Note: the PDK is modified. The flow below ran on ASAP7 with modified .lib files, in which the cells' delays, pin capacitances and power were randomly rescaled. The results are therefore not those of the original ASAP7. The other PDK files (.lef, .gds, wire RC) are unchanged.

`src/rtl/stack_sequencer_if.sv`:
```
// Bus bundle between the control unit, the stack sequencer and data memory.
// Optional peek request is present only when STACK_PEEK_EN is defined.
interface stack_sequencer_if #(
    parameter int DATA_W = 16,
    parameter int ADDR_W = 10,
    parameter int DEPTH  = 64
);
    localparam int CNT_W = $clog2(DEPTH + 1);

    // Control-unit request side
    logic              psh;
    logic              pop;
`ifdef STACK_PEEK_EN
    logic              peek;
`endif
    logic [DATA_W-1:0] push_data;
    logic              clr_err;

    // Result / status side
    logic [DATA_W-1:0] pop_data;
    logic              done;
    logic              busy;
    logic [ADDR_W-1:0] sp;
    logic [CNT_W-1:0]  count;
    logic              empty;
    logic              full;
    logic              ovf;
    logic              unf;
    logic [1:0]        state_dbg;

    // Single-port synchronous data memory
    logic [ADDR_W-1:0] mem_addr;
    logic              mem_wr;
    logic              mem_rd;
    logic [DATA_W-1:0] mem_wdata;
    logic [DATA_W-1:0] mem_rdata;

    // Handshake: psh/pop (and peek) are single-cycle requests sampled only
    // while busy is low; each accepted request finishes with exactly one
    // done pulse, refused requests raise ovf/unf instead and never pulse done.
    modport slave (
        input  psh, pop, push_data, clr_err, mem_rdata,
`ifdef STACK_PEEK_EN
        input  peek,
`endif
        output pop_data, done, busy, sp, count, empty, full, ovf, unf,
        output state_dbg, mem_addr, mem_wr, mem_rd, mem_wdata
    );

    modport master (
        output psh, pop, push_data, clr_err, mem_rdata,
`ifdef STACK_PEEK_EN
        output peek,
`endif
        input  pop_data, done, busy, sp, count, empty, full, ovf, unf,
        input  state_dbg, mem_addr, mem_wr, mem_rd, mem_wdata
    );
endinterface

```
`src/rtl/stack_sequencer.sv`:
```
// Hardware stack sequencer: owns the stack pointer and occupancy count and
// turns psh/pop strobes into single-port data-memory accesses. The stack
// grows downward from STACK_BASE; sp always points at the next free slot.
// Optional macro STACK_PEEK_EN adds a non-destructive top-of-stack read.
module stack_sequencer #(
    parameter int              DATA_W     = 16,
    parameter int              ADDR_W     = 10,
    parameter logic [ADDR_W-1:0] STACK_BASE = 10'h3FF,
    parameter int              DEPTH      = 64
) (
    input logic               clk,
    input logic               rst,
    stack_sequencer_if.slave  bus
);
    localparam int CNT_W = $clog2(DEPTH + 1);

    typedef enum logic [1:0] {
        IDLE    = 2'd0,
        WRITE   = 2'd1,
        READ    = 2'd2,
        CAPTURE = 2'd3
    } state_t;

    state_t            state;
    logic [ADDR_W-1:0] sp_q;
    logic [CNT_W-1:0]  count_q;
    logic [DATA_W-1:0] wdata_q;
    logic [DATA_W-1:0] pop_data_q;
    logic [ADDR_W-1:0] addr_q;
    logic              wr_q;
    logic              rd_q;
    logic              done_q;
    logic              ovf_q;
    logic              unf_q;
    logic              is_empty;
    logic              is_full;
`ifdef STACK_PEEK_EN
    logic              peek_q;   // current READ/CAPTURE leaves sp/count alone
`endif

    assign is_empty = (count_q == '0);
    assign is_full  = (count_q == CNT_W'(DEPTH));

    // Sequencer FSM: all memory strobes and status are registered here.
    always_ff @(posedge clk or posedge rst) begin
        if (rst) begin
            state      <= IDLE;
            sp_q       <= STACK_BASE;
            count_q    <= '0;
            wdata_q    <= '0;
            pop_data_q <= '0;
            addr_q     <= STACK_BASE;
            wr_q       <= 1'b0;
            rd_q       <= 1'b0;
            done_q     <= 1'b0;
            ovf_q      <= 1'b0;
            unf_q      <= 1'b0;
`ifdef STACK_PEEK_EN
            peek_q     <= 1'b0;
`endif
        end else begin
            done_q <= 1'b0;
            wr_q   <= 1'b0;
            rd_q   <= 1'b0;
            // Clear first so an error detected in the same cycle wins.
            if (bus.clr_err) begin
                ovf_q <= 1'b0;
                unf_q <= 1'b0;
            end
            case (state)
                IDLE: begin
                    if (bus.psh) begin
                        // Push wins over a simultaneous pop; the pop is dropped.
                        if (is_full) begin
                            ovf_q <= 1'b1;
                        end else begin
                            wdata_q <= bus.push_data;
                            wr_q    <= 1'b1;
                            addr_q  <= sp_q;
                            state   <= WRITE;
                        end
                    end else if (bus.pop) begin
                        if (is_empty) begin
                            unf_q <= 1'b1;
                        end else begin
                            rd_q   <= 1'b1;
                            addr_q <= sp_q + ADDR_W'(1);
                            state  <= READ;
`ifdef STACK_PEEK_EN
                            peek_q <= 1'b0;
`endif
                        end
`ifdef STACK_PEEK_EN
                    end else if (bus.peek) begin
                        if (is_empty) begin
                            unf_q <= 1'b1;
                        end else begin
                            rd_q   <= 1'b1;
                            addr_q <= sp_q + ADDR_W'(1);
                            state  <= READ;
                            peek_q <= 1'b1;
                        end
`endif
                    end
                end
                WRITE: begin
                    sp_q    <= sp_q - ADDR_W'(1);
                    count_q <= count_q + CNT_W'(1);
                    addr_q  <= sp_q - ADDR_W'(1);
                    done_q  <= 1'b1;
                    state   <= IDLE;
                end
                READ: begin
                    // Memory returns the word during CAPTURE; address idles at new sp.
`ifdef STACK_PEEK_EN
                    if (peek_q) begin
                        addr_q <= sp_q;
                    end else begin
                        sp_q    <= sp_q + ADDR_W'(1);
                        count_q <= count_q - CNT_W'(1);
                        addr_q  <= sp_q + ADDR_W'(1);
                    end
`else
                    sp_q    <= sp_q + ADDR_W'(1);
                    count_q <= count_q - CNT_W'(1);
                    addr_q  <= sp_q + ADDR_W'(1);
`endif
                    state <= CAPTURE;
                end
                CAPTURE: begin
                    pop_data_q <= bus.mem_rdata;
                    done_q     <= 1'b1;
                    state      <= IDLE;
                end
                default: state <= IDLE;
            endcase
        end
    end

    // Output wiring onto the bus bundle.
    always_comb begin
        bus.pop_data  = pop_data_q;
        bus.done      = done_q;
        bus.busy      = (state != IDLE);
        bus.sp        = sp_q;
        bus.count     = count_q;
        bus.empty     = is_empty;
        bus.full      = is_full;
        bus.ovf       = ovf_q;
        bus.unf       = unf_q;
        bus.state_dbg = state;
        bus.mem_addr  = addr_q;
        bus.mem_wr    = wr_q;
        bus.mem_rd    = rd_q;
        bus.mem_wdata = wdata_q;
    end
endmodule

```
`src/flat_wrapper.sv`:
```
// flat-port wrapper written by rule: the top's interface ports become plain ports
module stack_sequencer_flat 
#(
    parameter int              DATA_W     = 16,
    parameter int              ADDR_W     = 10,
    parameter logic [ADDR_W-1:0] STACK_BASE = 10'h3FF,
    parameter int              DEPTH      = 64
)
  (clk, rst, bus_psh, bus_pop, bus_push_data, bus_clr_err, bus_mem_rdata, bus_pop_data, bus_done, bus_busy, bus_sp, bus_count, bus_empty, bus_full, bus_ovf, bus_unf, bus_state_dbg, bus_mem_addr, bus_mem_wr, bus_mem_rd, bus_mem_wdata);
  stack_sequencer_if #(.DATA_W(DATA_W), .ADDR_W(ADDR_W), .DEPTH(DEPTH)) bus_i ();
  input logic clk;
  input logic rst;
  input wire logic [$bits(bus_i.psh)-1:0] bus_psh;
  input wire logic [$bits(bus_i.pop)-1:0] bus_pop;
  input wire logic [$bits(bus_i.push_data)-1:0] bus_push_data;
  input wire logic [$bits(bus_i.clr_err)-1:0] bus_clr_err;
  input wire logic [$bits(bus_i.mem_rdata)-1:0] bus_mem_rdata;
  output wire logic [$bits(bus_i.pop_data)-1:0] bus_pop_data;
  output wire logic [$bits(bus_i.done)-1:0] bus_done;
  output wire logic [$bits(bus_i.busy)-1:0] bus_busy;
  output wire logic [$bits(bus_i.sp)-1:0] bus_sp;
  output wire logic [$bits(bus_i.count)-1:0] bus_count;
  output wire logic [$bits(bus_i.empty)-1:0] bus_empty;
  output wire logic [$bits(bus_i.full)-1:0] bus_full;
  output wire logic [$bits(bus_i.ovf)-1:0] bus_ovf;
  output wire logic [$bits(bus_i.unf)-1:0] bus_unf;
  output wire logic [$bits(bus_i.state_dbg)-1:0] bus_state_dbg;
  output wire logic [$bits(bus_i.mem_addr)-1:0] bus_mem_addr;
  output wire logic [$bits(bus_i.mem_wr)-1:0] bus_mem_wr;
  output wire logic [$bits(bus_i.mem_rd)-1:0] bus_mem_rd;
  output wire logic [$bits(bus_i.mem_wdata)-1:0] bus_mem_wdata;
  assign bus_i.psh = bus_psh;
  assign bus_i.pop = bus_pop;
  assign bus_i.push_data = bus_push_data;
  assign bus_i.clr_err = bus_clr_err;
  assign bus_i.mem_rdata = bus_mem_rdata;
  assign bus_pop_data = bus_i.pop_data;
  assign bus_done = bus_i.done;
  assign bus_busy = bus_i.busy;
  assign bus_sp = bus_i.sp;
  assign bus_count = bus_i.count;
  assign bus_empty = bus_i.empty;
  assign bus_full = bus_i.full;
  assign bus_ovf = bus_i.ovf;
  assign bus_unf = bus_i.unf;
  assign bus_state_dbg = bus_i.state_dbg;
  assign bus_mem_addr = bus_i.mem_addr;
  assign bus_mem_wr = bus_i.mem_wr;
  assign bus_mem_rd = bus_i.mem_rd;
  assign bus_mem_wdata = bus_i.mem_wdata;
  stack_sequencer #(.DATA_W(DATA_W), .ADDR_W(ADDR_W), .STACK_BASE(STACK_BASE), .DEPTH(DEPTH)) u_core (.clk(clk), .rst(rst), .bus(bus_i));
endmodule
```
`config.mk`:
```
export PLATFORM = asap7
export DESIGN_NAME = stack_sequencer_flat
export DESIGN_NICKNAME = d
export VERILOG_FILES = /design/src/rtl/stack_sequencer_if.sv /design/src/rtl/stack_sequencer.sv /design/src/flat_wrapper.sv
export SDC_FILE = /design/constraint.sdc
export NUM_CORES = 1
export LEC_CHECK = 0
export ABC_AREA = 1
export BUFFER_PORTS_ARGS = -buffer_cell BUFx2_ASAP7_75t_R
export CORE_MARGIN = 1.5
export CORE_UTILIZATION = 42
export CORNER = TC
export CTS_CLUSTER_DIAMETER = 40
export DETAILED_ROUTE_END_ITERATION = 10
export HOLD_SLACK_MARGIN = 12.0
export PLACE_DENSITY = 0.66
export SLEW_MARGIN = 40
export SYNTH_ARGS = -nofsm -noshare
export SYNTH_HDL_FRONTEND = slang
export SYNTH_SLANG_ARGS = --single-unit
export TC_NLDM_LIB_FILES = /design/modified/asap7sc7p5t_AO_RVT_TT_nldm_211120.lib /design/modified/asap7sc7p5t_INVBUF_RVT_TT_nldm_220122.lib /design/modified/asap7sc7p5t_OA_RVT_TT_nldm_211120.lib /design/modified/asap7sc7p5t_SIMPLE_RVT_TT_nldm_211120.lib /design/modified/asap7sc7p5t_SEQ_RVT_TT_nldm_220123.lib
```
`constraint.sdc`:
```
# times in ps, capacitances in fF
create_clock -name clk -period 710 [get_ports clk]
set_input_delay 106.5 -clock clk [delete_from_list [all_inputs] [get_ports clk]]
set_output_delay 106.5 -clock clk [all_outputs]
set_load 5 [all_outputs]
```
`asap7_excerpts/config.mk`:
```
# Some lines of asap7/config.mk
# A value set with ?= is a default, which the design's own settings replace.
export DONT_USE_CELLS          = *x1p*_ASAP7* *xp*_ASAP7*
export DONT_USE_CELLS          += SDF* ICG*
export IO_PLACER_H             ?= M4
export IO_PLACER_V             ?= M5
export MIN_ROUTING_LAYER       ?= M2
export MIN_CLK_ROUTING_LAYER   ?= M4
export MAX_ROUTING_LAYER       ?= M7
```
`asap7_excerpts/tech.lef`:
```
# Some lines of asap7/lef/asap7_tech_1x_201209.lef
LAYER M2
  TYPE ROUTING ;
  DIRECTION HORIZONTAL ;
  WIDTH 0.018 ;
  PITCH 0.045 0.036 ;
END M2
LAYER M3
  TYPE ROUTING ;
  DIRECTION VERTICAL ;
  PITCH 0.036 ;
  WIDTH 0.018 ;
END M3
LAYER M4
  TYPE ROUTING ;
  DIRECTION HORIZONTAL ;
  PITCH 0.048 ;
  WIDTH 0.024 ;
END M4
LAYER M5
  TYPE ROUTING ;
  DIRECTION VERTICAL ;
  PITCH 0.048 ;
  WIDTH 0.024 ;
END M5
LAYER M6
  TYPE ROUTING ;
  DIRECTION HORIZONTAL ;
  PITCH 0.064 ;
  WIDTH 0.032 ;
END M6
LAYER M7
  TYPE ROUTING ;
  DIRECTION VERTICAL ;
  PITCH 0.064 ;
  WIDTH 0.032 ;
  TYPE ROUTING ;
  DIRECTION VERTICAL ;
END M7
# Some lines of asap7/lef/asap7sc7p5t_28_R_1x_220121a.lef
SITE asap7sc7p5t
  CLASS CORE ;
  SIZE 0.054 BY 0.270 ;
END asap7sc7p5t
```
`asap7_excerpts/setRC.tcl`:
```
# Some lines of asap7/setRC.tcl
# kohm/um and fF/um, for estimates until the routed wires are extracted.
set_layer_rc -layer M2 -resistance 4.62311E-02 -capacitance 1.84542E-01
set_layer_rc -layer M3 -resistance 3.63251E-02 -capacitance 1.53955E-01
set_layer_rc -layer M4 -resistance 2.03083E-02 -capacitance 1.89434E-01
set_layer_rc -layer M5 -resistance 1.93005E-02 -capacitance 1.71593E-01
set_layer_rc -layer M6 -resistance 1.18619E-02 -capacitance 1.76146E-01
set_layer_rc -layer M7 -resistance 1.25311E-02 -capacitance 1.47030E-01
set_wire_rc -signal -resistance 3.23151E-02 -capacitance 1.73323E-01
set_wire_rc -clock -resistance 5.13971E-02 -capacitance 1.44549E-01
```
`asap7_excerpts/modified/cells.lib`:
```
/* modified .lib: these are not the original PDK's values */
/* Excerpt of the modified library that the flow read. Cells: for some kinds of gate, the type with
   the most instances after synthesis of the first run. Some cells of the worst setup path after
   layout of the first run are included. Some of that path's arcs have their delay table, with only
   the index points near the path's slews and loads. Further tables are examples, with their first
   few index points only. Units and nominal conditions, the same in each file, are given once. Other
   cells, attributes and tables are omitted. */
/* /design/modified/asap7sc7p5t_AO_RVT_TT_nldm_211120.lib (modified) */
library (asap7sc7p5t_AO_RVT_TT_nldm_211120) {
  delay_model : table_lookup;
  capacitive_load_unit (1,ff);
  leakage_power_unit : "1pW";
  time_unit : "1ps";
  voltage_unit : "1V";
  nom_voltage : 0.7;
  lu_table_template (delay_template_7x7_x1) {
    variable_1 : input_net_transition;
    variable_2 : total_output_net_capacitance;
  }
  power_lut_template (power_template_7x7_x1) {
    variable_1 : input_transition_time;
    variable_2 : total_output_net_capacitance;
  }
  cell (AO21x1_ASAP7_75t_R) {
    area : 0.08748;
    leakage_power () {
      value : 174.72;
    }
    pin (Y) {
      direction : output;
      function : "(A1 * A2) + (B)";
      timing () {
        related_pin : "A1";
        timing_sense : positive_unate;
        timing_type : combinational;
        cell_rise (delay_template_7x7_x1) {
          index_1 ("5, 10");
          index_2 ("0.72, 1.44, 2.88");
          values ( \
            "28.945, 34.6262, 44.9494", \
            "30.8683, 36.5467, 46.8605" \
          );
        }
      }
      internal_power () {
        related_pin : "B";
        when : "(!A1 * !A2)";
        rise_power (power_template_7x7_x1) {
          index_1 ("5, 10, 20");
          index_2 ("0.72, 1.44");
          values ( \
            "0.145544, 0.151381", \
            "0.139553, 0.145061", \
            "0.133684, 0.138326" \
          );
        }
      }
    }
    pin (A1) {
      direction : input;
      capacitance : 0.561585;
    }
    pin (A2) {
      direction : input;
      capacitance : 0.57572;
    }
    pin (B) {
      direction : input;
      capacitance : 0.576444;
    }
  }
}
/* /design/modified/asap7sc7p5t_INVBUF_RVT_TT_nldm_220122.lib (modified) */
library (asap7sc7p5t_INVBUF_RVT_TT_nldm_211120) {
  lu_table_template (delay_template_7x7_x1) {
    variable_1 : input_net_transition;
    variable_2 : total_output_net_capacitance;
  }
  cell (BUFx2_ASAP7_75t_R) {
    area : 0.0729;
    pin (Y) {
      direction : output;
      function : "A";
      timing () {
        related_pin : "A";
        timing_sense : positive_unate;
        timing_type : combinational;
        cell_fall (delay_template_7x7_x1) {
          index_1 ("10, 20, 40");
          index_2 ("1.44, 2.88, 5.76");
          values ( \
            "33.4561, 38.553, 47.2902", \
            "39.5649, 44.5197, 53.1457", \
            "50.2504, 55.4799, 64.2515" \
          );
        }
      }
    }
    pin (A) {
      direction : input;
      capacitance : 0.443452;
    }
  }
  cell (BUFx3_ASAP7_75t_R) {
    area : 0.08748;
    leakage_power () {
      value : 190.311;
    }
    pin (Y) {
      direction : output;
      function : "A";
    }
    pin (A) {
      direction : input;
      capacitance : 0.52256;
    }
  }
  cell (INVx1_ASAP7_75t_R) {
    area : 0.04374;
    leakage_power () {
      value : 82.3657;
    }
    pin (Y) {
      direction : output;
      function : "!A";
      timing () {
        related_pin : "A";
        timing_sense : negative_unate;
        timing_type : combinational;
        cell_rise (delay_template_7x7_x1) {
          index_1 ("5, 10, 20");
          index_2 ("0.72, 1.44, 2.88");
          values ( \
            "12.6401, 18.0095, 28.5032", \
            "15.9198, 21.2571, 31.6826", \
            "21.2156, 27.9415, 38.7312" \
          );
        }
      }
    }
    pin (A) {
      direction : input;
      capacitance : 0.700519;
    }
  }
}
/* /design/modified/asap7sc7p5t_OA_RVT_TT_nldm_211120.lib (modified) */
library (asap7sc7p5t_OA_RVT_TT_nldm_211120) {
  lu_table_template (delay_template_7x7_x1) {
    variable_1 : input_net_transition;
    variable_2 : total_output_net_capacitance;
  }
  cell (OAI21x1_ASAP7_75t_R) {
    area : 0.11664;
    leakage_power () {
      value : 149.891;
    }
    pin (Y) {
      direction : output;
      function : "(!A1 * !A2) + (!B)";
      timing () {
        related_pin : "A1";
        timing_sense : negative_unate;
        timing_type : combinational;
        cell_rise (delay_template_7x7_x1) {
          index_1 ("5, 10");
          index_2 ("0.72, 1.44, 2.88");
          values ( \
            "15.2908, 19.5085, 27.8791", \
            "17.5359, 21.796, 30.2194" \
          );
        }
      }
    }
    pin (A1) {
      direction : input;
      capacitance : 1.35713;
    }
    pin (A2) {
      direction : input;
      capacitance : 1.16205;
    }
    pin (B) {
      direction : input;
      capacitance : 1.52584;
    }
  }
}
/* /design/modified/asap7sc7p5t_SIMPLE_RVT_TT_nldm_211120.lib (modified) */
library (asap7sc7p5t_SIMPLE_RVT_TT_nldm_211120) {
  lu_table_template (delay_template_7x7_x1) {
    variable_1 : input_net_transition;
    variable_2 : total_output_net_capacitance;
  }
  power_lut_template (power_template_7x7_x1) {
    variable_1 : input_transition_time;
    variable_2 : total_output_net_capacitance;
  }
  cell (AND2x2_ASAP7_75t_R) {
    area : 0.08748;
    leakage_power () {
      value : 115.335;
    }
    pin (Y) {
      direction : output;
      function : "(A * B)";
      timing () {
        related_pin : "A";
        timing_sense : positive_unate;
        timing_type : combinational;
        cell_fall (delay_template_7x7_x1) {
          index_1 ("40, 80, 160, 320");
          index_2 ("1.44, 2.88, 5.76");
          values ( \
            "37.831, 41.6088, 47.8969", \
            "49.5713, 53.6278, 60.225", \
            "66.1089, 70.5987, 77.5992", \
            "88.9187, 94.0567, 101.805" \
          );
        }
      }
    }
    pin (A) {
      direction : input;
      capacitance : 0.454326;
    }
    pin (B) {
      direction : input;
      capacitance : 0.494743;
    }
  }
  cell (AND2x4_ASAP7_75t_R) {
    area : 0.1458;
    pin (Y) {
      direction : output;
      function : "(A * B)";
      timing () {
        related_pin : "B";
        timing_sense : positive_unate;
        timing_type : combinational;
        cell_fall (delay_template_7x7_x1) {
          index_1 ("20, 40, 80");
          index_2 ("2.88, 5.76");
          values ( \
            "27.8307, 31.44", \
            "35.2946, 38.9788", \
            "45.6779, 49.6945" \
          );
        }
      }
    }
    pin (A) {
      direction : input;
      capacitance : 0.961451;
    }
    pin (B) {
      direction : input;
      capacitance : 0.927232;
    }
  }
  cell (FAx1_ASAP7_75t_R) {
    area : 0.20412;
    leakage_power () {
      value : 318.284;
    }
    pin (CON) {
      direction : output;
      function : "(!A * !B) + (!A * !CI) + (!B * !CI)";
      timing () {
        related_pin : "A";
        timing_sense : negative_unate;
        timing_type : combinational;
        cell_rise (delay_template_7x7_x1) {
          index_1 ("5, 10");
          index_2 ("0.72, 1.44");
          values ( \
            "21.9551, 28.3955", \
            "23.7839, 30.2858" \
          );
        }
      }
    }
    pin (SN) {
      direction : output;
      function : "(A * B * !CI) + (A * !B * CI) + (!A * B * CI) + (!A * !B * !CI)";
    }
    pin (A) {
      direction : input;
      capacitance : 2.13754;
    }
    pin (B) {
      direction : input;
      capacitance : 2.33615;
    }
    pin (CI) {
      direction : input;
      capacitance : 1.74852;
    }
  }
  cell (NAND2x1_ASAP7_75t_R) {
    area : 0.08748;
    leakage_power () {
      value : 116.781;
    }
    pin (Y) {
      direction : output;
      function : "(!A) + (!B)";
      timing () {
        related_pin : "B";
        timing_sense : negative_unate;
        timing_type : combinational;
        cell_rise (delay_template_7x7_x1) {
          index_1 ("10, 20");
          index_2 ("1.44, 2.88, 5.76");
          values ( \
            "16.3291, 23.6125, 37.9343", \
            "20.8071, 28.0879, 42.3465" \
          );
        }
      }
    }
    pin (A) {
      direction : input;
      capacitance : 0.802048;
    }
    pin (B) {
      direction : input;
      capacitance : 0.802168;
    }
  }
  cell (NOR2x1_ASAP7_75t_R) {
    area : 0.08748;
    leakage_power () {
      value : 128.839;
    }
    pin (Y) {
      direction : output;
      function : "(!A * !B)";
      timing () {
        related_pin : "A";
        timing_sense : negative_unate;
        timing_type : combinational;
        cell_fall (delay_template_7x7_x1) {
          index_1 ("40, 80");
          index_2 ("0.72, 1.44, 2.88");
          values ( \
            "17.2037, 20.8904, 26.6618", \
            "23.2621, 27.9381, 35.9085" \
          );
        }
      }
      internal_power () {
        related_pin : "B";
        rise_power (power_template_7x7_x1) {
          index_1 ("5, 10");
          index_2 ("0.72, 1.44, 2.88");
          values ( \
            "0.39458, 0.402313, 0.40787", \
            "0.38207, 0.393969, 0.39727" \
          );
        }
      }
    }
    pin (A) {
      direction : input;
      capacitance : 0.871183;
    }
    pin (B) {
      direction : input;
      capacitance : 0.884947;
    }
  }
  cell (OR2x2_ASAP7_75t_R) {
    area : 0.08748;
    leakage_power () {
      value : 120.149;
    }
    pin (Y) {
      direction : output;
      function : "(A) + (B)";
      timing () {
        related_pin : "A";
        timing_sense : positive_unate;
        timing_type : combinational;
        cell_rise (delay_template_7x7_x1) {
          index_1 ("5, 10, 20");
          index_2 ("1.44, 2.88, 5.76");
          values ( \
            "28.5959, 33.8101, 43.1377", \
            "31.3225, 36.5613, 45.8933", \
            "36.5269, 41.6982, 51.0263" \
          );
        }
      }
    }
    pin (A) {
      direction : input;
      capacitance : 0.420575;
    }
    pin (B) {
      direction : input;
      capacitance : 0.432234;
    }
  }
  cell (TIEHIx1_ASAP7_75t_R) {
    area : 0.04374;
    leakage_power () {
      value : 0.84176;
    }
    pin (H) {
      direction : output;
      function : "1";
    }
  }
  cell (XOR2x2_ASAP7_75t_R) {
    area : 0.16038;
    leakage_power () {
      value : 205.794;
    }
    pin (Y) {
      direction : output;
      function : "(A * !B) + (!A * B)";
      timing () {
        related_pin : "A";
        timing_sense : positive_unate;
        timing_type : combinational;
        when : "!B";
        cell_rise (delay_template_7x7_x1) {
          index_1 ("5, 10, 20");
          index_2 ("1.44, 2.88");
          values ( \
            "27.9968, 32.7449", \
            "29.4629, 34.2077", \
            "32.1814, 36.9041" \
          );
        }
      }
    }
    pin (A) {
      direction : input;
      capacitance : 0.782711;
    }
    pin (B) {
      direction : input;
      capacitance : 0.826226;
    }
  }
}
/* /design/modified/asap7sc7p5t_SEQ_RVT_TT_nldm_220123.lib (modified) */
library (asap7sc7p5t_SEQ_RVT_TT_nldm_220123) {
  lu_table_template (delay_template_7x7) {
    variable_1 : input_net_transition;
    variable_2 : total_output_net_capacitance;
  }
  power_lut_template (passive_power_template_7x1) {
    variable_1 : input_transition_time;
  }
  cell (DFFASRHQNx1_ASAP7_75t_R) {
    area : 0.37908;
    leakage_power () {
      value : 392.435;
    }
    pin (QN) {
      direction : output;
      function : "IQN";
      timing () {
        related_pin : "CLK";
        timing_sense : non_unate;
        timing_type : rising_edge;
        cell_fall (delay_template_7x7) {
          index_1 ("40, 80");
          index_2 ("2.88, 5.76, 11.52");
          values ( \
            "107.604, 126.145, 156.003", \
            "118.949, 137.495, 167.358" \
          );
        }
      }
    }
    pin (CLK) {
      direction : input;
      capacitance : 0.499931;
      internal_power () {
        when : "(!D * !RESETN * !SETN * !QN)";
        rise_power (passive_power_template_7x1) {
          index_1 ("5, 10, 20");
          values ( \
            "0.397851, 0.393521, 0.38625" \
          );
        }
      }
    }
    pin (D) {
      direction : input;
      capacitance : 0.606613;
    }
    pin (RESETN) {
      direction : input;
      capacitance : 0.798973;
    }
    pin (SETN) {
      direction : input;
      capacitance : 1.16581;
    }
    ff (IQN,IQNN) {
      clear : "!SETN";
      clocked_on : "CLK";
      next_state : "!D";
      preset : "!RESETN";
    }
  }
}
```
(results with the modified .lib)
* Cells and area after synthesis of the first run, for the excerpt's cell types *
cells by type
  library cell      number  total area (µm²)
  NOR2x1            111     9.710
  INVx1             72      3.149
  DFFASRHQNx1       66      25.019
  AO21x1            39      3.412
  NAND2x1           37      3.237
  XOR2x2            21      3.368
  OAI21x1           12      1.400
  BUFx3             12      1.050
  BUFx2             10      0.729
  AND2x2            8       0.700
  OR2x2             3       0.262
  FAx1              1       0.204
  AND2x4            1       0.146
  TIEHIx1           1       0.044
  other types (18)  46      6.051
  all cells         440     58.480

* Slew, load and delay along the final worst setup path of the first run *
With extracted wires. A load is pins plus wire; the timer also models wire resistance, so a delay can differ from the table's value at that load.

launch
  path type = register -> output
  launch clock arrival = 109.1 ps

arc by arc
  library cell  pins     edges       input wire delay (ps)  slew at the input (ps)  load capacitance (fF)  arc delay (ps)  arrival at the output (ps)
  DFFASRHQNx1   CLK->QN  rise->fall  0.0                    40.4                    6.54                   129.9           239.0
  AND2x2        A->Y     fall->fall  0.7                    87.5                    1.79                   52.1            291.8
  NAND2x1       B->Y     fall->rise  0.1                    16.3                    2.34                   23.6            315.5
  NOR2x1        A->Y     rise->fall  0.2                    48.6                    1.67                   23.4            339.1
  AND2x4        B->Y     fall->fall  0.1                    23.9                    2.84                   29.2            368.4
  BUFx2         A->Y     fall->fall  0.2                    13.7                    5.15                   47.3            415.9

at the end point
  arrival = 416.5 ps
  data required time = 603.5 ps
  path slack = 187.0 ps

(results with the modified .lib)
==> qor.yml, run 1 <==
crit_required_ps: 604
start_util: 0.428
cts_resized: 0
fin_skew_ps: 6.34
drc: 0
die-area_sq_um: 219
path_class: "reg2out"
min_period_over_period: 0.737
p_per_area_mw_per_mm2: 14000
hold_class: "in2async"
fillers: 769
synth.yosys.seq_area_share: 0.428
tns_ps: 0
grt_pass1_vias: 3748
clk_pin_slew_ps: 40
tightest_slew_ps: 157
drt_iter0_drc: 117
diodes: 0
syn-cell-area_sq_um: 58.5
synth_area_per_cell_sq_um: 0.133
grt_start_max_net_pins: 34
slew_headroom: 0.511
viasPerCell: 5.72
grt_overflow: 0
grt_pass1_wl_um: 1870
synth.yosys.warnings: 1
grt_setup_unrepaired: "false"
track_usage: 0.0675
vdd_drop_max_mv: 4.17
fmax_ghz: 1.91
coreArea_sq_um: 137
m3_length_um: 515
clockBufferDepth: 2
setup_violations: 0
max-cap-violations: 0
insertion_delay_ps: 110
status: "finished, final reports clean"
dr.pass1.iters: 4
drt_wl_total_um: 1170
ant_nets: 0
fin_nets: 638
cts_tree: "built"
worst_hold_slack_ps: 21.2
portBuffers: 105
root_buffer: "BUFx4"
wire_per_inst_um: 1.70
vias: 3951
cp-start-kind: "flop"
wl_m4_um: 117
rows: 43
cts_htree_levels: 3
syn_inst: 440
synth_cell_types: 32
cts.sinks: 66
dieWidth_um: 14.8
syn2layout_area_growth_pct: 21.8
p_leak_nw: 56.0
io_pins: 106
top_layer: "M5"
period_minus_slack_ps: 523
hold_buffers: 0
layout-drive-gt1-share: 0.304
crit_fanout: 6
cts_setup_buffers: 0
wl_m2_um: 493
synth_seq_cells: 66
place_congestion: 0.548
cp-end-kind: "primary output"
maxSlewViolCount: 0
finalHoldViolCount: 0
cts_buffers: 9
die_h_um: 14.8
hpwlAfterDp_um: 911
cp.arrival_ps: 416
layout make-up:
type                       instances  area [sq um]  share of cell area
multi-input combinational        269          27.1               0.381
sequential                        66          25.0               0.351
timing repair buffer             109          8.47               0.119
inverter                          79          3.78              0.0530
tie                               66          2.89              0.0405
tap                               86          2.51              0.0352
clock buffer                       9         0.919              0.0129
clock inverter                     7         0.539             0.00757
cells by family after synthesis:
group,synth area share
buffers and inverters,0.107
AND/OR/NAND/NOR,0.295
other,0.000748
XOR/XNOR,0.0603
flip-flops,0.428
adder cells (fa/ha/maj),0.00349
AO/OA/AOI/OAI,0.105
synthesized netlist by cell type:
cell	n	area, sq um
INVx2	3	0.175
FAx1	1	0.204
AOI21x1	1	0.117
OAI21x1	12	1.40
BUFx12f	3	0.787
INVx3	1	0.0729
NAND3x1	2	0.321
OA21x2	8	0.816
AND3x1	6	0.525
NAND2x2	3	0.437
NOR2x1	111	9.71
NOR3x2	1	0.292
OAI22x1	1	0.146
BUFx3	12	1.05
OR3x1	1	0.0875
INVx5	2	0.204
BUFx2	10	0.729
XOR2x2	21	3.37
INVx1	72	3.15
OR2x2	3	0.262
NAND2x1	37	3.24
INVx6	1	0.117
AND2x4	1	0.146
NOR2x2	5	0.729
AOI22x1	1	0.146
DFFASRHQNx1	66	25.0
XNOR2x2	1	0.160
AO32x1	1	0.117
TIEHIx1	1	0.0437
AO21x1	39	3.41
AND2x2	8	0.700
NOR3x1	5	0.802
sequential cells by signal (all words and copies together) (netlist names):
| name | count |
|---|---|
| u_core.bus.ovf | 1 |
| u_core.bus.sp | 10 |
| u_core.bus.mem_wdata | 16 |
| u_core.bus.mem_rd | 1 |
| u_core.bus.mem_wr | 1 |
| u_core.bus.done | 1 |
| u_core.bus.state_dbg | 2 |
| u_core.bus.unf | 1 |
| u_core.bus.mem_addr | 10 |
| u_core.bus.pop_data | 16 |
| u_core.bus.count | 7 |
worst paths after layout:
path / startpoint / to / slack (ps) / depth (start not counted)
worst max-delay path: u_core.bus.count[2] / bus_full / 187 / 5
worst min-delay path: rst / u_core.bus.mem_addr[3] / 21 / 2
worst max register to register: u_core.bus.state_dbg[1] / u_core.bus.mem_addr[8] / 196 / 9
worst min register to register: u_core.bus.mem_addr[1] / u_core.bus.mem_addr[1] / 98 / 3
max in group asynchronous: rst / u_core.bus.sp[5] / 576 / 3
min in group clk: bus_mem_rdata[7] / u_core.bus.pop_data[7] / 28 / 2
stage by stage:
stage                     area, sq um  worst slack, ps   util  total power [mW]  std cells
after global routing             71.3              167  0.521              1.03        691
after detailed placement         69.8              158  0.511             0.929        675
after global placement           69.1              171  0.506             0.923        673
after floorplan                  61.3              223      -             0.856        505
final                            71.3              187  0.521             0.996        691
after CTS                        71.3              183  0.521              1.00        691
where the power goes:
| part | switching [mW] | total [mW] | internal (mW) |
|---|---|---|---|
| Clock | 0.0449 | 0.0766 | 0.0317 |
| Combinational | 0.302 | 0.600 | 0.299 |
| Sequential | 0.0492 | 0.319 | 0.270 |
worst max-delay path: stages, from the launching register on:
cell and delay [ps]:
DFFASRHQNx1 130, AND2x2 52, NAND2x1 24, NOR2x1 23, AND2x4 29, BUFx2 47
metal layers:
metal / GRT usage / up-vias
M1: - / 1551
M2: 0.164 / 2124
M3: 0.121 / 227
M4: 0.0233 / 49
M5: 0.0239 / 0
M6: 0 / 0
M7: 0 / -
cells in the final DEF, fill, tap and decap left out, drive strengths merged:
cell / netlist / layout
AND2: 9 / 9
AND3: 6 / 6
AO21: 39 / 39
AO32: 1 / 1
AOI21: 1 / 1
AOI22: 1 / 1
BUF: 25 / 118
DFFASRHQN: 66 / 66
FA: 1 / 1
INV: 79 / 86
NAND2: 40 / 40
NAND3: 2 / 2
NOR2: 116 / 116
NOR3: 6 / 6
OA21: 8 / 8
OAI21: 12 / 12
OAI22: 1 / 1
OR2: 3 / 3
OR3: 1 / 1
TIEHI: 1 / 66
XNOR2: 1 / 1
XOR2: 21 / 21
Power figures use the tool's default switching activity.
==> inputs of run 2 (changes only) <==
==> constraint.sdc (replaced) <==
# times in ps, capacitances in fF
create_clock -name clk -period 440 [get_ports clk]
set_input_delay 66 -clock clk [delete_from_list [all_inputs] [get_ports clk]]
set_output_delay 66 -clock clk [all_outputs]
set_load 5 [all_outputs]
(results with the modified .lib)
==> run 2 against run 1 <==
  * Register-to-register slack worse by 180 ps
  * Hold slack worse by 1.3 ps
  * Critical endpoint is now u_core.bus.count[1]
  * Via count is 8.2% higher
  * Power is 70% higher
==> qor.yml, run 2 (synthesized netlist as in run 1, its figures left out) <==
clk_pin_slew_ps: 41  # about the same
vdd_drop_max_mv: 6.85  # +64%
fillers: 769  # unchanged
tightest_slew_ps: 131  # -25.9 ps
multiInputGateArea_sq_um: 27.3  # +0.64%
track_usage: 0.0692  # +0.00168
power_mw: 1.70  # +70%
critPathTopFamily: "buffers and inverters"
grt_start_max_net_pins: 34  # unchanged
dp.cells: 686  # +1.6%
portBuffers: 105  # unchanged
cts.sinks: 66  # unchanged
grt_overflow: 0  # unchanged
drt_wl_total_um: 1210  # +3.4%
start_util: 0.428  # unchanged
finalHoldViolCount: 0  # unchanged
m3_length_um: 562  # +9.1%
cp_cell_sequence: "BUFx6f > INVx11 > NAND2x2 > NAND2x2 > INVx6 > BUFx3 > NOR2x1 > AO21x1"
root_buffer: "BUFx4"
cp.arrival_ps: 507  # +90 ps
layout-drive-gt1-share: 0.383  # +0.0790
pwr-share-comb: 0.630  # +0.027
drc: 0  # unchanged
place_congestion: 0.546  # -0.46%
p_clk_frac: 0.080  # +0.003
period_minus_slack_ps: 423
diodes: 0  # unchanged
instances_no_fill: 762  # +10%
status: "finished, final reports clean"
slew_headroom: 0.592  # +0.0810
vias: 4274  # +8.2%
sw_frac_of_total: 0.386  # -0.0113
io_pins: 106  # unchanged
max-cap-violations: 0  # unchanged
wl_m2_um: 485  # -1.6%
viasPerCell: 5.61  # -1.9%
grt_setup_unrepaired: "true"
p_leak_nw: 63.4  # +13%
die_h_um: 14.8  # unchanged
crit_fanout: 13  # +7
wl_m4_um: 118  # +0.85%
cts_buffers: 9  # unchanged
register_area_sq_um: 25.0  # unchanged
dr.pass1.iters: 4  # unchanged
syn2layout_area_growth_pct: 32.7
fin_nets: 709  # +11%
min_period_over_period: 0.962
die-area_sq_um: 219  # unchanged
dieWidth_um: 14.8  # unchanged
cp-start-kind: "flop"
drt_iter0_drc: 89  # -24%
critPathSlowestCell: "DFFASRHQNx1"
grt_pass1_vias: 4028  # +7.5%
final_cell_mix: "BUFx2 (141), NOR2x1 (110), INVx1 (70), DFFASRHQNx1 (66), TIEHIx1 (66)"
crit_path_max_incr_delay_ps: 92  # -38 ps
p_seq_frac: 0.290  # -0.030
hold_class: "in2reg"
worst_slack_ps: 16.7  # -170 ps
coreArea_sq_um: 137  # unchanged
path_class: "reg2reg"
layout_commonest_cell: "BUFx2"
cp-end-kind: "flop"
grt_pass1_wl_um: 1930  # +3.4%
fmax_ghz: 2.36
insertion_delay_ps: 109  # about the same
maxSlewViolCount: 0  # unchanged
place_ws_ps: -33.6  # -192 ps
p_per_area_mw_per_mm2: 21900  # +57%
crit_required_ps: 523  # -80 ps
ant_nets: 0  # unchanged
rows: 43  # unchanged
path_common_cell: "NAND2x2"
cts_htree_levels: 3  # unchanged
wire_per_inst_um: 1.59  # -6.2%
setup_violations: 0  # unchanged
critPathBufInv: 4  # +3
p_int_mw: 1.04  # +74%
switching_power_mw: 0.655  # +66%
hpwlAfterDp_um: 920  # +0.90%
cts_tree: "built"
clockBufferDepth: 2  # unchanged
fin_skew_ps: 6.34  # +0.00202 ps
[run 2: cell count changes in the layout (fill, tap and decap cells not counted), sizes merged]
cell,before,now
BUF,118,190
INV,86,85
[run 2: area by class of cell]
type | count | area share
Tap cell | 86 | 0.0323
Tie cell | 66 | 0.0372
Clock buffer | 10 | 0.0148
Sequential cell | 66 | 0.322
Clock inverter | 6 | 0.00620
Multi-Input combinational cell | 269 | 0.352
Inverter | 79 | 0.0498
Timing Repair Buffer | 180 | 0.185
[run 2: routing by layer]
metal	global-route usage	vias up	part of all wire
M7	0	-	0
M6	0	0	0
M5	0.0242	0	0.038
M4	0.0208	52	0.097
M3	0.131	238	0.46
M2	0.164	2291	0.40
M1	-	1693	-
[run 2: path summary, 6_finish.rpt]
| path | endpoint | slack (ps) | cells after the start | startpoint |
|---|---|---|---|---|
| worst min register to register | u_core.bus.mem_addr[3] | 99 | 3 | u_core.bus.mem_addr[3] |
| worst max-delay path | u_core.bus.count[1] | 17 | 8 | u_core.bus.state_dbg[0] |
| min in group asynchronous | u_core.bus.mem_addr[2] | 43 | 4 | rst |
| worst min-delay path | u_core.bus.pop_data[0] | 20 | 3 | bus_mem_rdata[0] |
| worst max register to register | u_core.bus.count[1] | 17 | 8 | u_core.bus.state_dbg[0] |
| max in group asynchronous | u_core.bus.pop_data[1] | 284 | 5 | rst |
[run 2: worst reg2reg max path: stages (launching register included)]
cell	delay [ps]
DFFASRHQNx1	92
BUFx6f	51
INVx11	24
NAND2x2	30
NAND2x2	68
INVx6	41
BUFx3	53
NOR2x1	11
AO21x1	29
[run 2: power by group through the flow]
| stage | logic, mW | clock network, mW | registers (mW) |
|---|---|---|---|
| 6_report | 1.07 | 0.136 | 0.493 |
| 5_1_grt | 1.12 | 0.145 | 0.498 |
| 4_1_cts | 1.03 | 0.139 | 0.497 |
| 3_5_place_dp | 1.01 | 0 | 0.514 |
| 3_3_place_gp | 1.00 | 0 | 0.512 |
| 2_1_floorplan | 0.899 | 0 | 0.492 |
[run 2: what timing repair did]
action | 4_1_cts | 5_1_grt
endpoints found under the setup margin | 13 | 10
gates resized for setup | 2 | 5
pin swaps | 0 | 1
hold buffers | 38 | 1
hold endpoints to repair | 42 | 1
setup buffers | 5 | 16
[run 2: stage by stage]
stage / utilization / TNS [ps] / cell area (sq um) / hold WS [ps]
2_1_floorplan: - / -11.0 / 61.7 / 84.1
3_3_place_gp: 0.516 / -95.6 / 70.5 / 101
3_5_place_dp: 0.520 / -182 / 71.0 / 99.8
4_1_cts: 0.556 / 0 / 75.9 / 14.8
5_1_grt: 0.568 / -2.60 / 77.6 / 12.3
6_report: 0.568 / 0 / 77.6 / 19.9
==> inputs of run 3 (changes only) <==
==> constraint.sdc (replaced) <==
# times in ps, capacitances in fF
create_clock -name clk -period 440 [get_ports clk]
set_input_delay 88 -clock clk [delete_from_list [all_inputs] [get_ports clk]]
set_output_delay 88 -clock clk [all_outputs]
set_load 5 [all_outputs]
(results with the modified .lib)
==> run 3 against run 2 <==
  * Worst setup slack lost 7.7 ps
  * Sequential power is essentially flat
  * Power grew 2.6%
  * Hold slack gained 0.83 ps
  * Die area is the same
  * Critical path depth shrank 3
  * Design area grew 0.71%
  * Utilization grew 0.41 points
  * Sequential share of layout area shrank 0.23 points
  * Routed wire length grew 3.4%
  * Critical path type is now reg2out
  * Largest cell class unchanged
  * Highest routed layer unchanged
==> qor.yml, run 3 (synthesized netlist as in run 1, its figures left out) <==
worst_slack_ps: 8.99  # -7.68 ps
min_period_over_period: 0.980  # +0.0175
coreArea_sq_um: 137  # unchanged
place_ws_ps: -35.8  # -2.18 ps
cts_htree_levels: 3  # unchanged
grt_pass1_wl_um: 2010  # +3.7%
portBuffers: 105  # unchanged
vdd_drop_max_mv: 7.53  # +10%
grt_pass1_vias: 4127  # +2.5%
crit_fanout: 2  # -11
grt_overflow: 0  # unchanged
rows: 43  # unchanged
hpwlAfterDp_um: 924  # +0.53%
cp.arrival_ps: 343  # -164 ps
layout_commonest_cell: "BUFx2"
setup_violations: 0  # unchanged
instances_no_fill: 763  # +0.13%
slew_headroom: 0.571  # -0.0209
worst_hold_slack_ps: 20.7  # +0.831 ps
path_class: "reg2out"
grt_setup_unrepaired: "true"
cp-end-kind: "primary output"
track_usage: 0.0721  # +0.00295
insertion_delay_ps: 108  # about the same
max-cap-violations: 0  # unchanged
vias: 4282  # +0.19%
wire_per_inst_um: 1.64  # +3.2%
tightest_slew_ps: 137  # +6.70 ps
cts_buffers: 9  # unchanged
p_leak_nw: 64.7  # +2.1%
ant_nets: 0  # unchanged
drt_wl_total_um: 1250  # +3.4%
final_cell_mix: "BUFx2 (129), NOR2x1 (110), DFFASRHQNx1 (66), TIEHIx1 (66), INVx1 (65)"
syn2layout_area_growth_pct: 33.6
dieWidth_um: 14.8  # unchanged
crit_path_max_incr_delay_ps: 94  # +2 ps
die_h_um: 14.8  # unchanged
crit_required_ps: 352  # -171 ps
cp_cell_sequence: "BUFx3 > NAND2x2 > NOR2x1 > AND2x4 > BUFx12f"
design_area_sq_um: 78.1  # +0.71%
grt_start_max_net_pins: 34  # unchanged
dr.pass1.iters: 4  # unchanged
diodes: 0  # unchanged
root_buffer: "BUFx4"
power_mw: 1.74  # +2.6%
cts_tree: "built"
status: "finished, final reports clean"
clk_pin_slew_ps: 39  # -2 ps
critPathSlowestCell: "DFFASRHQNx1"
layout-drive-gt1-share: 0.390  # +0.00682
cts.sinks: 66  # unchanged
hold_class: "in2reg"
drc: 0  # unchanged
cp-start-kind: "flop"
dpl-instance-area_sq_um: 70.6  # -0.62%
finalHoldViolCount: 0  # unchanged
start_util: 0.428  # unchanged
p_per_area_mw_per_mm2: 22300  # +1.9%
clockBufferDepth: 2  # unchanged
fin_skew_ps: 6.17  # -0.169 ps
io_pins: 106  # unchanged
maxSlewViolCount: 0  # unchanged
fin_nets: 710  # +0.14%
drt_iter0_drc: 128  # +44%
die-area_sq_um: 219  # unchanged
place_congestion: 0.541  # -0.82%
dp.cells: 685  # -0.15%
viasPerCell: 5.61  # about the same
period_minus_slack_ps: 431  # +7.68 ps
fmax_ghz: 2.32  # -1.8%
run 3: cell count changes in the layout (fill, tap and decap cells not counted), sizes merged:
| cell | before | now |
|---|---|---|
| NAND2 | 40 | 41 |
| BUF | 190 | 192 |
| INV | 85 | 83 |
run 3: final cells by class:
| type | count | area [sq um] |
|---|---|---|
| multi-input cells | 270 | 27.4 |
| well taps | 86 | 2.51 |
| flip-flops and latches | 66 | 25.0 |
| repair buffers | 180 | 14.6 |
| fillers | 752 | 58.5 |
| clock inverters | 4 | 0.306 |
| tie cells | 66 | 2.89 |
| inverters | 79 | 3.95 |
| clock buffers | 12 | 1.47 |
run 3: per-layer routing:
metal,vias to the layer above,track usage,routed length (um),part of all wire
M3,232,0.140,590,0.47
M5,0,0.0244,47,0.038
M7,-,0,0,0
M6,0,0,0,0
M2,2302,0.167,499,0.40
M4,52,0.0209,116,0.093
M1,1696,-,-,-
run 3: what timing repair did:
item | 4_1_cts | 5_1_grt
pin swaps | 2 | 6
setup buffers | 17 | 12
hold buffers | 32 | 0
hold endpoints to repair | 32 | 0
gates cloned | 0 | 1
endpoints found under the setup margin | 23 | 16
resized for setup | 12 | 14
run 3: stage by stage:
stage / setup TNS (ps) / utilization
2_1_floorplan: -11.0 / -
3_3_place_gp: -100 / 0.516
3_5_place_dp: -184 / 0.516
4_1_cts: 0 / 0.561
5_1_grt: -9.60 / 0.572
6_report: 0 / 0.572
run 3: worst paths after layout:
check / from / endpoint / slack (ps) / cells past startpoint
setup / recovery: u_core.bus.count[1] / bus_full / 9 / 5
hold / removal: bus_pop / u_core.bus.unf / 21 / 2
setup reg to reg: u_core.bus.state_dbg[1] / u_core.bus.mem_addr[7] / 20 / 9
hold reg to reg: u_core.bus.mem_addr[2] / u_core.bus.mem_addr[2] / 99 / 3
max in group asynchronous: rst / u_core.bus.pop_data[3] / 281 / 3
min in group asynchronous: rst / u_core.bus.mem_addr[2] / 32 / 2
run 3: power breakdown:
group,leakage (nW),switching (mW),internal [mW]
registers,15.2,0.0545,0.435
clock network,2.30,0.0690,0.0750
logic,47.2,0.539,0.569
total,64.7,0.662,1.08
run 3: critical path, delay by kind of cell, from the launching register on:
kind                   cells  cell delay (ps)
flip-flops                 1               94
AND/OR/NAND/NOR            3               61
buffers and inverters      2               79
